[config.mk]
export PLATFORM = asap7
export DESIGN_NAME = bg_rle_expander
export DESIGN_NICKNAME = d
export VERILOG_FILES = /design/src/rtl/bg_rle_expander_pkg.sv /design/src/rtl/bg_rle_expander_word_fifo.sv /design/src/rtl/bg_rle_expander.sv
export SDC_FILE = /design/constraint.sdc
export NUM_CORES = 1
export LEC_CHECK = 0
export BUFFER_PORTS_ARGS = -buffer_cell BUFx2_ASAP7_75t_R
export CORE_MARGIN = 1
export CORE_UTILIZATION = 45
export CORNER = TC
export CTS_CLUSTER_SIZE = 28
export DETAILED_ROUTE_END_ITERATION = 12
export GPL_ROUTABILITY_DRIVEN = 0
export GPL_TIMING_DRIVEN = 0
export PLACE_DENSITY = 0.72
export SKIP_CTS_REPAIR_TIMING = 1
export SLEW_MARGIN = 20
export SYNTH_ARGS = -nofsm -noshare
export SYNTH_HDL_FRONTEND = slang
export SYNTH_SLANG_ARGS = --single-unit
export TNS_END_PERCENT = 30
[constraint.sdc]
# times in ps, capacitances in fF
create_clock -name clk -period 1120 [get_ports clk]
set_input_delay 224 -clock clk [delete_from_list [all_inputs] [get_ports clk]]
set_output_delay 224 -clock clk [all_outputs]
set_load 0.5 [all_outputs]
[src/rtl/bg_rle_expander_pkg.sv]
// Shared definitions for the background RLE expander: word layout,
// field widths, frame size and the controller state encoding.
package bg_rle_expander_pkg;

    localparam int BG_IDX_W        = 5;
    localparam int BG_RUN_W        = 11;
    localparam int BG_WORD_W       = 16;
    localparam int BG_TOTAL_PIXELS = 76800;
    localparam int BG_FIFO_DEPTH   = 2;

    // One ROM word: palette index in the top bits, run length minus one below.
    typedef struct packed {
        logic [BG_IDX_W-1:0] idx;
        logic [BG_RUN_W-1:0] run_m1;
    } bg_rle_word_t;

    typedef enum logic [1:0] {
        ST_IDLE = 2'd0,
        ST_FILL = 2'd1,
        ST_RUN  = 2'd2
    } bg_state_t;

    // Actual run length (1..2048) carried by a word.
    function automatic logic [BG_RUN_W:0] bg_run_len(input bg_rle_word_t w);
        return {1'b0, w.run_m1} + 1'b1;
    endfunction

endpackage

[src/rtl/bg_rle_expander_word_fifo.sv]
// Two-entry word FIFO between the ROM and the run register. The count
// output is the fetch credit the controller uses to throttle ROM reads.
module bg_word_fifo
    import bg_rle_expander_pkg::*;
#(
    parameter int W = BG_WORD_W
) (
    input  logic         clk,
    input  logic         rst,
    input  logic         flush,
    input  logic         push,
    input  logic [W-1:0] push_data,
    input  logic         pop,
    output logic [W-1:0] pop_data,
    output logic [1:0]   count
);

    logic [W-1:0] mem [BG_FIFO_DEPTH];
    logic         wr_ptr;
    logic         rd_ptr;
    logic         do_push;
    logic         do_pop;

    // Ignore pushes into a full FIFO and pops from an empty one.
    assign do_pop   = pop && (count != 2'd0);
    assign do_push  = push && ((count != 2'd2) || do_pop);
    assign pop_data = mem[rd_ptr];

    // Pointer and occupancy tracking; flush wins over any push or pop.
    always_ff @(posedge clk or posedge rst) begin
        if (rst) begin
            wr_ptr <= 1'b0;
            rd_ptr <= 1'b0;
            count  <= 2'd0;
        end else if (flush) begin
            wr_ptr <= 1'b0;
            rd_ptr <= 1'b0;
            count  <= 2'd0;
        end else begin
            if (do_push) wr_ptr <= ~wr_ptr;
            if (do_pop)  rd_ptr <= ~rd_ptr;
            count <= count + {1'b0, do_push} - {1'b0, do_pop};
        end
    end

    // Storage needs no reset: occupancy gates every read.
    always_ff @(posedge clk) begin
        if (do_push && !flush) mem[wr_ptr] <= push_data;
    end

endmodule

[src/rtl/bg_rle_expander.sv]
// Background RLE expander: fetches run-length words from the background
// ROM and emits one palette index per pixel in raster order over a
// valid/ready stream, stopping after one frame's worth of pixels.
module bg_rle_expander
    import bg_rle_expander_pkg::*;
#(
    parameter int ROM_AW       = 14,
    parameter int TOTAL_PIXELS = BG_TOTAL_PIXELS
) (
    input  logic                 clk,
    input  logic                 rst,
    input  logic                 frame_start,
    output logic [ROM_AW-1:0]    rom_addr,
    input  logic [BG_WORD_W-1:0] rom_data,
    output logic [BG_IDX_W-1:0]  pix_index,
    output logic                 pix_valid,
    input  logic                 pix_ready,
    output logic                 frame_done,
    output logic                 busy
);

    localparam int CNT_W = 17;
    // Pixels covered by captured words can overshoot the frame by one run.
    localparam int COV_W = $clog2(TOTAL_PIXELS + 4096);
    localparam logic [CNT_W-1:0]    LAST_PIX  = CNT_W'(TOTAL_PIXELS - 1);
    localparam logic [COV_W-1:0]    COV_LIMIT = COV_W'(TOTAL_PIXELS);
    localparam logic [BG_RUN_W:0]   RUN_ONE   = (BG_RUN_W+1)'(1);

    bg_state_t            state;
    bg_state_t            state_nxt;
    logic [CNT_W-1:0]     pix_cnt;
    logic [COV_W-1:0]     covered;
    logic                 rd_pend;
    logic [BG_RUN_W:0]    run_left;
    logic                 xfer;
    logic                 last_xfer;
    logic                 run_end;
    logic                 fetch_en;
    logic                 capture;
    logic                 load_en;
    logic                 fifo_flush;
    logic [1:0]           fifo_count;
    logic [BG_WORD_W-1:0] fifo_head;
    bg_rle_word_t         head_word;

    assign xfer      = pix_valid && pix_ready;
    assign last_xfer = xfer && (pix_cnt == LAST_PIX);
    assign run_end   = xfer && (run_left == RUN_ONE);
    assign head_word = bg_rle_word_t'(fifo_head);

    bg_word_fifo #(.W(BG_WORD_W)) u_fifo (
        .clk       (clk),
        .rst       (rst),
        .flush     (fifo_flush),
        .push      (capture),
        .push_data (rom_data),
        .pop       (load_en),
        .pop_data  (fifo_head),
        .count     (fifo_count)
    );

    // Controller state register.
    always_ff @(posedge clk or posedge rst) begin
        if (rst) state <= ST_IDLE;
        else     state <= state_nxt;
    end

    // Next state: a restart always wins, even over the final transfer.
    always_comb begin
        state_nxt = state;
        case (state)
            ST_IDLE: state_nxt = ST_IDLE;
            ST_FILL: if (fifo_count != 2'd0) state_nxt = ST_RUN;
            ST_RUN:  if (last_xfer) state_nxt = ST_IDLE;
            default: state_nxt = ST_IDLE;
        endcase
        if (frame_start) state_nxt = ST_FILL;
    end

    // Datapath controls. Reads are credited against FIFO room plus the one
    // outstanding read, and stop once captured words cover the frame.
    // A read issued before the last word was seen may still come back; it
    // is dropped rather than queued.
    always_comb begin
        fetch_en   = 1'b0;
        capture    = 1'b0;
        load_en    = 1'b0;
        fifo_flush = frame_start || last_xfer;
        if (state != ST_IDLE && !frame_start && !last_xfer) begin
            fetch_en = (({1'b0, fifo_count} + {2'b00, rd_pend}) < 3'd2) &&
                       (covered < COV_LIMIT);
            capture  = rd_pend && (covered < COV_LIMIT);
            load_en  = (!pix_valid || run_end) && (fifo_count != 2'd0);
        end
    end

    // ROM address, outstanding-read flag and frame coverage tally.
    // A restart issues the read of word 0 on the same edge and forgets any
    // read already in flight.
    always_ff @(posedge clk or posedge rst) begin
        if (rst) begin
            rom_addr <= '0;
            rd_pend  <= 1'b0;
            covered  <= '0;
        end else if (frame_start) begin
            rom_addr <= '0;
            rd_pend  <= 1'b1;
            covered  <= '0;
        end else begin
            rd_pend <= fetch_en;
            if (fetch_en) rom_addr <= rom_addr + 1'b1;
            if (capture)  covered  <= covered + COV_W'(bg_run_len(bg_rle_word_t'(rom_data)));
        end
    end

    // Run register: present the current index, count down on transfers and
    // chain straight into the next FIFO word when a run finishes.
    always_ff @(posedge clk or posedge rst) begin
        if (rst) begin
            pix_valid <= 1'b0;
            pix_index <= '0;
            run_left  <= '0;
        end else if (frame_start || last_xfer) begin
            pix_valid <= 1'b0;
        end else if (load_en) begin
            pix_valid <= 1'b1;
            pix_index <= head_word.idx;
            run_left  <= bg_run_len(head_word);
        end else if (run_end) begin
            pix_valid <= 1'b0;
        end else if (xfer) begin
            run_left <= run_left - 1'b1;
        end
    end

    // Pixel counter, busy flag and the end-of-frame pulse.
    always_ff @(posedge clk or posedge rst) begin
        if (rst) begin
            pix_cnt    <= '0;
            busy       <= 1'b0;
            frame_done <= 1'b0;
        end else begin
            frame_done <= last_xfer;
            if (frame_start) begin
                pix_cnt <= '0;
                busy    <= 1'b1;
            end else if (last_xfer) begin
                pix_cnt <= '0;
                busy    <= 1'b0;
            end else if (xfer) begin
                pix_cnt <= pix_cnt + 1'b1;
            end
        end
    end

endmodule

==> out/results.txt, run 1 <==
Clock transition at path regs = 28 ps
CP Class = in2reg
pre-CTS setup slack = 569 ps
total CTS buffers = 9
Synth Warn # = 1
R2R Path End = u_fifo.mem[0][2]$_DFFE_PP_
hold crit path type = reg2reg
worst r2r src = pix_cnt[4]$_DFFE_PP0P_
Final period util = 43.1%
M2 wire length = 656 um
Sw Share = 35.2%
vias in the first global route = 5,679
M3 WL post-DR = 811 um
unrepaired setup endpoints after global routing = false
WP data required = 1171 ps
worst hold stages = 1
WHS Endpoint = busy$_DFFE_PP0P_
Reg2Reg Setup Slack = 705 ps
CP Data Arrival Time = 533 ps
sequential power share = 43.6%
P_int = 241 uW
Primary FF master, synth = DFFASRHQNx1
initial cell density of the core = 45.7%
hold_sp = busy$_DFFE_PP0P_
drt total wl = 1630 um
Die Ht = 16.2 um
Clock Latency Late Sink = 70 ps
core box area = 199 sq um
Tmin final = 483 ps
# port buffers = 38
register area share after synthesis = 41.4%
M4 WL post-DR = 123 um
Vias = 6,257
Final Setup Violations = 0
maxcap violations = 0
DRC errors left = 0
share of layout cells above drive strength 1 = 32.1%
nature of the critical path endpoint = flip-flop
switching pwr = 131 uW
die area = 264 sq um
total track usage = 7.78%
#FFs+latches synth = 107
Horiz. Die Dim = 16.2 um
DR vias/cell = 6.98
count leader, synth = DFFASRHQNx1
final worst-path setup slack = 637 ps
Pwr Density = 3630 mW/mm^2
Num Clock Sinks = 107
worst slew pin tran = 111 ps
worst hold margin = 55.9 ps
Synth async-reset ratio = 70.1%
status = finished clean
P_leak = 0.0769 uW
overflow left after global routing = 0
Post-Syn Area per Cell = 0.138 sq um
Clk pwr share = 14.9%
Comb pwr share = 41.6%
Layout fillers = 1,060
Synth area leader = DFFASRHQNx1
Clock Tree Buf Depth = 2
first-pass GRT wire length = 2670 um
startpoint class of the critical path = primary input
Post-Syn Area = 91.2 sq um
remaining antenna violation count = 0
Root Driver = BUFx4
FF-to-FF path depth = 10
maximum vdd drop = 965 uV
Max Fclk = 2.07 GHz
largest net degree at the start of global routing = 33
Fin Clk Skew = 7.11 ps
Yosys top cell area share = 31.2%
maximum net fanout on the critical path = 5
H-tree depth = 3
Mapped Cells = 663
n_diodes = 0
Fin. Hold Viols = 0
I/O pins = 42
Max transition margin = 65.3%
Synth-to-Final Area Change = 12.2%
DR top layer = M5
DRT Pass-1 Iters = 4
CTS tree = done
Pins Over Slew Limit = 0
drt first-iter violations = 118
Final #Nets = 809
Distinct cells, synth = 40
most frequent cells after synthesis = 75 x DFFASRHQNx1, 70 x INVx1, 54 x AND3x1
post-DP HPWL = 1230 um
largest cells by area after synthesis = DFFASRHQNx1 31%, DFFHQNx1 10%, AND3x1 5.2%
Cell Rows = 52
routed length per instance = 1.82 um
Setup TNS = 0 ps
per-stage QoR:
step / std cells / power, uW / instance area [sq um] / util (%)
floorplan: 737 / 300 / 94.4 / -
global placement: 879 / 318 / 100 / 50.3
detailed placement: 881 / 320 / 101 / 50.6
CTS: 896 / 373 / 102 / 51.3
global route: 896 / 386 / 102 / 51.3
finish: 896 / 371 / 102 / 51.3
power by group through the flow:
stage               Combinational, uW  Clock [uW]  Sequential [uW]
floorplan                         137           0              162
global placement                  152           0              165
detailed placement                154           0              165
CTS                               155        56.4              162
global route                      162        59.4              164
finish                            154        55.2              162
cells in the final DEF, fill, tap and decap left out, drive strengths merged, types with 10 or more instances in the layout:
cell and instances:
AND2 44, AND3 54, AND4 10, AO21 72, BUF 76, DFFASRHQN 75, DFFHQN 32, INV 75
NAND2 41, NOR2 41, OA21 16, OA211 13, OAI21 22, OR2 22, OR3 29, TIEHI 75
XNOR2 27, XOR2 11
cells by family (layout without fill, tap and decap cells):
group	after synthesis	in the layout	synth area share, %
AOI/OAI and AO/OA	154	154	18.4
xor gates and xnor gates	38	38	6.70
adders and majority gates	6	6	0.943
buffers and inverters	96	151	6.35
DFF	107	107	41.4
other	1	75	0.0480
and+or+nand+nor	261	261	26.1
layout make-up:
cell class | count | area [sq um] | share of cell area [%]
flip-flops and latches | 107 | 37.8 | 36.9
clock buffers | 10 | 0.991 | 0.969
tie cells | 75 | 3.28 | 3.21
clock inverters | 5 | 0.394 | 0.385
repair buffers | 40 | 3.41 | 3.33
well taps | 104 | 3.03 | 2.96
multi-input cells | 459 | 47.6 | 46.5
inverters | 70 | 3.09 | 3.02
plain buffers | 26 | 2.73 | 2.66
how the worst max path moves through the flow:
stage | start | to | slack [ps] | depth (start not counted)
after floorplan | rom_data[0] | covered[10]$_DFFE_PP0P_ | 613 | 10
after global placement | rom_data[0] | covered[10]$_DFFE_PP0P_ | 569 | 11
after detailed placement | rom_data[0] | covered[10]$_DFFE_PP0P_ | 569 | 11
after CTS | rom_data[0] | covered[10]$_DFFE_PP0P_ | 641 | 11
after global routing | rom_data[0] | covered[10]$_DFFE_PP0P_ | 634 | 11
final | rom_data[0] | covered[10]$_DFFE_PP0P_ | 637 | 11
flip-flops by register name, summed over array words and instances, names as in the netlist:
register / cells
u_fifo.mem: 32
covered: 17
pix_cnt: 17
rom_addr: 14
run_left: 12
pix_index: 5
state: 2
u_fifo.count: 2
busy: 1
frame_done: 1
pix_valid: 1
rd_pend: 1
u_fifo.rd_ptr: 1
u_fifo.wr_ptr: 1
critical path: stages:
cell and delay, ps:
BUFx2 22, INVx1 13, AND2x2 23, FAx1 24, AO21x1 32, AO221x1 36
OA211x2 42, OR4x1 45, AND3x1 22, XNOR2x2 29, AO31x2 20
per-layer routing:
metal | vias up | track usage, %
M7 | - | 0
M6 | 0 | 0
M5 | 0 | 2.17
M4 | 46 | 1.55
M3 | 298 | 15.4
M2 | 3498 | 18.8
M1 | 2415 | -
No activity file was read; power rests on OpenSTA's default activity.
==> inputs of run 2 (changes only) <==
--- a/config.mk
+++ b/config.mk
@@ -13,7 +13,7 @@
 export DETAILED_ROUTE_END_ITERATION = 12
 export GPL_ROUTABILITY_DRIVEN = 0
 export GPL_TIMING_DRIVEN = 0
-export PLACE_DENSITY = 0.72
+export PLACE_DENSITY = 0.74
 export SKIP_CTS_REPAIR_TIMING = 1
 export SLEW_MARGIN = 20
 export SYNTH_ARGS = -nofsm -noshare
==> constraint.sdc (replaced) <==
# times in ps, capacitances in fF
create_clock -name clk -period 410 [get_ports clk]
set_input_delay 82 -clock clk [delete_from_list [all_inputs] [get_ports clk]]
set_output_delay 82 -clock clk [all_outputs]
set_load 0.5 [all_outputs]
==> run 2 against run 1 <==
Against the previous run: non-clock buffer count grew 3; worst hold slack got worse by 42 ps; flip-flop and latch count stayed put; total power grew to 2.8 times the previous value; global-route usage down 0.069 points; clock-buffer cell count increased by 2; critical path depth down 1; final cell count grew 0.45%; worst setup slack got worse by 630 ps; core utilization up 0.37 points; via count fell by 2.1%; die area is the same; critical endpoint is now u_fifo.mem[0][6]$_DFFE_PP_; largest cell class unchanged.
==> out/results.txt, run 2 (same netlist as run 1, synthesis figures left out) <==
status = finished clean
gr busiest metal = M2
Num Clock Sinks = 107 (unchanged)
DRC errors left = 0 (unchanged)
R2R Path End = u_fifo.mem[0][6]$_DFFE_PP_
worst slew pin tran = 115 ps (+4.31 ps)
top flop regs = u_fifo.mem (32), covered (17), pix_cnt (17)
Layout fillers = 1,092 (+3.0%)
M3 WL post-DR = 803 um (-0.99%)
Final period util = 98.1%
Fin Clk Skew = 6.20 ps (-0.906 ps)
first-pass GRT wire length = 2660 um (-0.34%)
CTS tree = done
Final Non-Filler Cells = 900 (+0.45%)
routed length per instance = 1.80 um (-1.3%)
Max transition margin = 64.0% (-1.3 points)
Pwr Density = 10,100 mW/mm^2 (+180%)
pre-CTS setup slack = -3.50 ps (-572 ps)
Clock Tree Buf Depth = 2 (unchanged)
DRT Pass-1 Iters = 4 (unchanged)
drt first-iter violations = 158 (+34%)
M4 global-route usage = 1.24% (-0.31 points)
Clock Latency Late Sink = 69 ps (about the same)
most frequent cells in the layout = 75 x DFFASRHQNx1, 75 x TIEHIx1, 69 x INVx1
remaining antenna violation count = 0 (unchanged)
Setup TNS = 0 ps (unchanged)
total track usage = 7.71% (-0.069 points)
Biggest register = u_fifo.mem
final worst-path setup slack = 7.73 ps (-630 ps)
Pins Over Slew Limit = 0 (unchanged)
Max Fclk = 2.49 GHz
die area = 264 sq um (unchanged)
CP Class = reg2reg
largest net degree at the start of global routing = 35 (+6.1%)
share of layout cells above drive strength 1 = 32.4% (+0.34 points)
total CTS buffers = 9 (unchanged)
P_leak = 0.0782 uW (+1.8%)
grt M2 use = 18.4% (-0.46 points)
overflow left after global routing = 0 (unchanged)
unrepaired setup endpoints after global routing = false
WP data required = 466 ps (-704 ps)
DR vias/cell = 6.81 (-2.5%)
drt total wl = 1620 um (-0.86%)
Power Total = 1040 uW (+180%)
startpoint class of the critical path = flip-flop
Reg2Reg Setup Slack = 8 ps (-698 ps)
M3 Usage GRT = 15.3% (-0.080 points)
Root Driver = BUFx4
I/O pins = 42 (unchanged)
n_diodes = 0 (unchanged)
flip-flop count of the largest register after layout = 32 (unchanged)
Vias = 6,125 (-2.1%)
M2 wire length = 663 um (+1.1%)
post-DP HPWL = 1210 um (-1.3%)
Final Setup Violations = 0 (unchanged)
Die Ht = 16.2 um (unchanged)
Horiz. Die Dim = 16.2 um (unchanged)
M4 WL post-DR = 94 um (-24%)
FF-to-FF path depth = 10 (unchanged)
H-tree depth = 3 (unchanged)
nature of the critical path endpoint = flip-flop
CP Data Arrival Time = 458 ps (-75 ps)
Synth-to-Final Area Change = 13.0%
initial cell density of the core = 45.7% (unchanged)
maximum net fanout on the critical path = 10 (+5)
Cell Rows = 52 (unchanged)
worst r2r src = pix_cnt[6]$_DFFE_PP0P_
maximum vdd drop = 2740 uV (+180%)
core box area = 199 sq um (unchanged)
hold crit path type = in2async
Placed Cells = 881 (unchanged)
vias in the first global route = 5,705 (+0.46%)
Fin. Hold Viols = 0 (unchanged)
Tmin final = 402 ps
maxcap violations = 0 (unchanged)
# port buffers = 38 (unchanged)
Clock transition at path regs = 33 ps (+5 ps)
Final #Nets = 812 (+0.37%)
==> run 2: changes by cell type in the layout (fill, tap and decap cells not counted) <==
cell    before  now
BUFx10       0    1
BUFx2       56   55
BUFx3        1    4
BUFx8        0    2
INVx3        5    1
INVx4        0    2
INVx5        1    2
==> run 2: layer usage <==
layer	share of wire [%]	vias to the layer above
M7	0	-
M6	0	0
M5	3.4	0
M4	5.8	48
M3	50	241
M2	41	3414
M1	-	2422
==> run 2: worst max-delay path, cell delays in order, from the launching register on <==
cell	delay (ps)
DFFASRHQNx1	74
OR4x1	58
OR3x1	42
OA31x2	34
OA211x2	43
BUFx6f	22
OA21x2	30
AND2x4	28
BUFx6f	25
NOR2x1	11
AO21x2	17
==> run 2: final cells by class <==
type	count	area, sq um	share of cell area, %
buffer	26	2.73	2.65
clock buffer	12	1.47	1.43
clock inverter	4	0.379	0.368
inverter	70	3.09	3.00
multi-input combinational	459	47.6	46.2
sequential	107	37.8	36.6
tap	104	3.03	2.94
tie	75	3.28	3.18
timing repair buffer	43	3.67	3.57
==> run 2: report_power, final <==
group	switching [uW]	total (uW)	internal (uW)	leakage, uW
registers	70.0	442	372	0.0188
logic	185	423	237	0.0571
clock network	107	178	71.8	0.00232
==> run 2: worst max-delay path by stage <==
stage / startpoint / to / slack, ps
4_1_cts: pix_cnt[4]$_DFFE_PP0P_ / u_fifo.mem[0][3]$_DFFE_PP_ / 4
3_3_place_gp: rom_data[0] / covered[10]$_DFFE_PP0P_ / -2
2_1_floorplan: pix_cnt[4]$_DFFE_PP0P_ / u_fifo.mem[0][6]$_DFFE_PP_ / 34
3_5_place_dp: rom_data[0] / covered[10]$_DFFE_PP0P_ / -4
6_report: pix_cnt[6]$_DFFE_PP0P_ / u_fifo.mem[0][6]$_DFFE_PP_ / 8
5_1_grt: pix_cnt[6]$_DFFE_PP0P_ / u_fifo.mem[0][4]$_DFFE_PP_ / 1
==> run 2: metrics by stage <==
step	hold WS (ps)	instance area, sq um	utilization (%)
2_1_floorplan	55.2	94.4	-
3_3_place_gp	57.5	100	50.3
3_5_place_dp	58.3	101	50.6
4_1_cts	12.8	103	51.5
5_1_grt	10.9	103	51.7
6_report	13.5	103	51.7
==> inputs of run 3 (changes only) <==
--- a/config.mk
+++ b/config.mk
@@ -18,5 +18,7 @@
 export SLEW_MARGIN = 20
 export SYNTH_ARGS = -nofsm -noshare
 export SYNTH_HDL_FRONTEND = slang
+export SYNTH_HIERARCHICAL = 1
+export SYNTH_MINIMUM_KEEP_SIZE = 0
 export SYNTH_SLANG_ARGS = --single-unit
 export TNS_END_PERCENT = 30
==> constraint.sdc (replaced) <==
# times in ps, capacitances in fF
create_clock -name clk -period 350 [get_ports clk]
set_input_delay 70 -clock clk [delete_from_list [all_inputs] [get_ports clk]]
set_output_delay 70 -clock clk [all_outputs]
set_load 0.5 [all_outputs]
==> run 3 against run 2 <==
Against the previous run: the run now ends with setup timing unresolved; total power increased by 20%; register-to-register slack got worse by 120 ps; core utilization increased by 3.0 points; synthesized area decreased by 1.7%; die area decreased by 1.5%; global-route usage decreased by 0.25 points; final cell count increased by 2.7%; largest cell class unchanged; highest routed layer unchanged.
==> out/results.txt, run 3 <==
status = finished, violations left
failing checks = setup timing
Num Clock Sinks = 107 (unchanged)
switching pwr = 431 uW (+19%)
Distinct cells, synth = 48 (+20%)
Clk pwr share = 15.2% (-1.9 points)
Clock Tree Buf Depth = 2 (unchanged)
Final Non-Filler Cells = 924 (+2.7%)
Sw Share = 34.3% (-0.39 points)
startpoint class of the critical path = flip-flop
count leader, synth = INVx1
initial cell density of the core = 46.4% (+0.64 points)
most frequent cells in the layout = 87 x INVx1, 75 x DFFASRHQNx1, 75 x TIEHIx1
Placed Cells = 872 (-1.0%)
CP Class = reg2reg
Pins Over Slew Limit = 0 (unchanged)
Synth-to-Final Area Change = 17.9%
worst r2r src = pix_valid$_DFFE_PP0P_
first-pass GRT wire length = 2580 um (-3.3%)
most frequent cells after synthesis = 91 x INVx1, 75 x DFFASRHQNx1, 52 x OA21x2
maximum net fanout on the critical path = 7 (-3)
Layout fillers = 1,031 (-5.6%)
Biggest register = u_fifo/mem
placed inst area = 99.7 sq um (-1.2%)
sequential power share = 41.5% (-0.9 points)
Die Ht = 16.1 um (-0.74%)
share of layout cells above drive strength 1 = 36.9% (+4.4 points)
nature of the critical path endpoint = flip-flop
WP data required = 416 ps (-50 ps)
# port buffers = 40 (+5.3%)
CTS tree = done
Synth async-reset ratio = 70.1% (unchanged)
Setup TNS = -6568 ps (-6568 ps)
overflow left after global routing = 0 (unchanged)
Cell Rows = 51 (-1.9%)
Post-Syn Area = 89.7 sq um (-1.7%)
Setup crit start = pix_valid$_DFFE_PP0P_
P_leak = 0.0836 uW (+6.8%)
Mapped Cells = 655 (-1.2%)
Fin Clk Skew = 5.62 ps (-0.579 ps)
CP endpoint = u_fifo/mem[1][8]$_DFFE_PP_
Clock transition at path regs = 29 ps (-3 ps)
drt first-iter violations = 73 (-54%)
maximum vdd drop = 3740 uV (+36%)
worst hold margin = 8.96 ps (-4.58 ps)
core box area = 193 sq um (-3.0%)
total CTS buffers = 9 (unchanged)
Final Setup Violations = 86 (+86)
n_diodes = 0 (unchanged)
Comb pwr share = 43.3% (+2.8 points)
flip-flop count of the largest register after layout = 32 (unchanged)
H-tree depth = 3 (unchanged)
most common cell after layout, fill and taps aside = INVx1
DR vias/cell = 6.82 (+0.19%)
Final period util = 132% (+34 points)
hold crit path type = in2async
Horiz. Die Dim = 16.1 um (-0.74%)
#FFs+latches synth = 107 (unchanged)
vias in the first global route = 5,527 (-3.1%)
Fin. Hold Viols = 0 (unchanged)
Synth Warn # = 33 (+32)
remaining antenna violation count = 0 (unchanged)
DRC errors left = 0 (unchanged)
P_int = 825 uW (+21%)
Max Fclk = 2.17 GHz (-13%)
largest cells by area after synthesis = DFFASRHQNx1 32%, DFFHQNx1 10%, OA21x2 5.9%
Yosys top cell area share = 31.7% (+0.53 points)
I/O pins = 42 (unchanged)
Final #Nets = 838 (+3.2%)
maxcap violations = 0 (unchanged)
top flop regs = u_fifo/mem (32), covered (17), pix_cnt (17)
Primary FF master, synth = DFFASRHQNx1
unrepaired setup endpoints after global routing = true
final worst-path setup slack = -112 ps (-119 ps)
design area = 106 sq um (+2.6%)
Vias = 6,300 (+2.9%)
Reg2Reg Setup Slack = -112 ps (-119 ps)
Pwr Density = 11,900 mW/mm^2 (+17%)
die area = 260 sq um (-1.5%)
routed length per instance = 1.74 um (-3.3%)
Synth area leader = DFFASRHQNx1
post-DP HPWL = 1160 um (-4.0%)
Clock Latency Late Sink = 68 ps (about the same)
worst slew pin tran = 91.1 ps (-24.2 ps)
register area share after synthesis = 42.1% (+0.71 points)
total track usage = 7.45% (-0.25 points)
CP Data Arrival Time = 527 ps (+69 ps)
largest net degree at the start of global routing = 33 (-5.7%)
R2R Path End = u_fifo/mem[1][8]$_DFFE_PP_
Tmin final = 462 ps (+59.3 ps)
DRT Pass-1 Iters = 4 (unchanged)
Post-Syn Area per Cell = 0.137 sq um (-0.48%)
Root Driver = BUFx4
FF-to-FF path depth = 14 (+4)
drt total wl = 1600 um (-0.74%)
Max transition margin = 71.5% (+7.5 points)
Core Util, Final = 54.7% (+3.0 points)
[run 3: cell families (layout without fill, tap and decap cells)]
kind of cell / Yosys count / count (layout) / share of synthesized area, %
simple gates: 209 / 209 / 22.0
compound gates: 165 / 166 / 19.8
buf+inv: 123 / 216 / 7.33
flops: 107 / 107 / 42.1
xor+xnor: 42 / 42 / 7.54
fa+ha+maj: 7 / 7 / 1.11
other cells: 2 / 75 / 0.0975
[run 3: per-layer routing]
layer | routed length [um] | track usage, %
M6 | 0 | 0
M5 | 41 | 2.24
M3 | 781 | 14.6
M2 | 667 | 18.4
M4 | 115 | 1.21
M7 | 0 | 0
[run 3: power groups by stage]
stage	clock (uW)	sequential, uW	combinational, uW
floorplan	0	526	455
global placement	0	532	512
detailed placement	0	533	517
CTS	194	521	519
global route	205	528	570
finish	191	521	544
[run 3: critical path, cell delays in order, from the launching register on]
cell and delay [ps]:
DFFASRHQNx1 76, INVx3 16, NAND2x2 14, OR5x1 48, OR5x2 65, AND2x4 27
INVx4 9, AO221x2 24, OR2x6 25, INVx4 7, BUFx6f 19, OA31x2 39
AND3x4 40, BUFx6f 22, OA21x2 23
[run 3: area by class of cell]
type | instances | area (sq um) | share of cell area [%]
clock buffer | 12 | 1.31 | 1.24
tie | 75 | 3.28 | 3.10
tap | 102 | 2.97 | 2.81
timing repair buffer | 77 | 6.94 | 6.57
multi-input combinational | 424 | 45.9 | 43.4
clock inverter | 4 | 0.292 | 0.276
inverter | 97 | 4.58 | 4.33
sequential | 107 | 37.8 | 35.7
buffer | 26 | 2.68 | 2.54
[run 3: worst min path at each step]
| stage | startpoint | endpoint | slack, ps |
|---|---|---|---|
| after floorplan | covered[16]$_DFFE_PP0P_ | covered[16]$_DFFE_PP0P_ | 56 |
| after global placement | covered[16]$_DFFE_PP0P_ | covered[16]$_DFFE_PP0P_ | 58 |
| after detailed placement | covered[16]$_DFFE_PP0P_ | covered[16]$_DFFE_PP0P_ | 59 |
| after CTS | rst | u_fifo/wr_ptr$_DFFE_PP0P_ | 6 |
| after global routing | rst | u_fifo/wr_ptr$_DFFE_PP0P_ | 5 |
| final | rst | u_fifo/wr_ptr$_DFFE_PP0P_ | 9 |
[run 3: stage by stage]
step / worst slack (ps) / total power [uW]
4_1_cts: -162 / 1230
3_5_place_dp: -163 / 1050
6_report: -112 / 1260
5_1_grt: -123 / 1300
2_1_floorplan: -120 / 981
3_3_place_gp: -161 / 1040
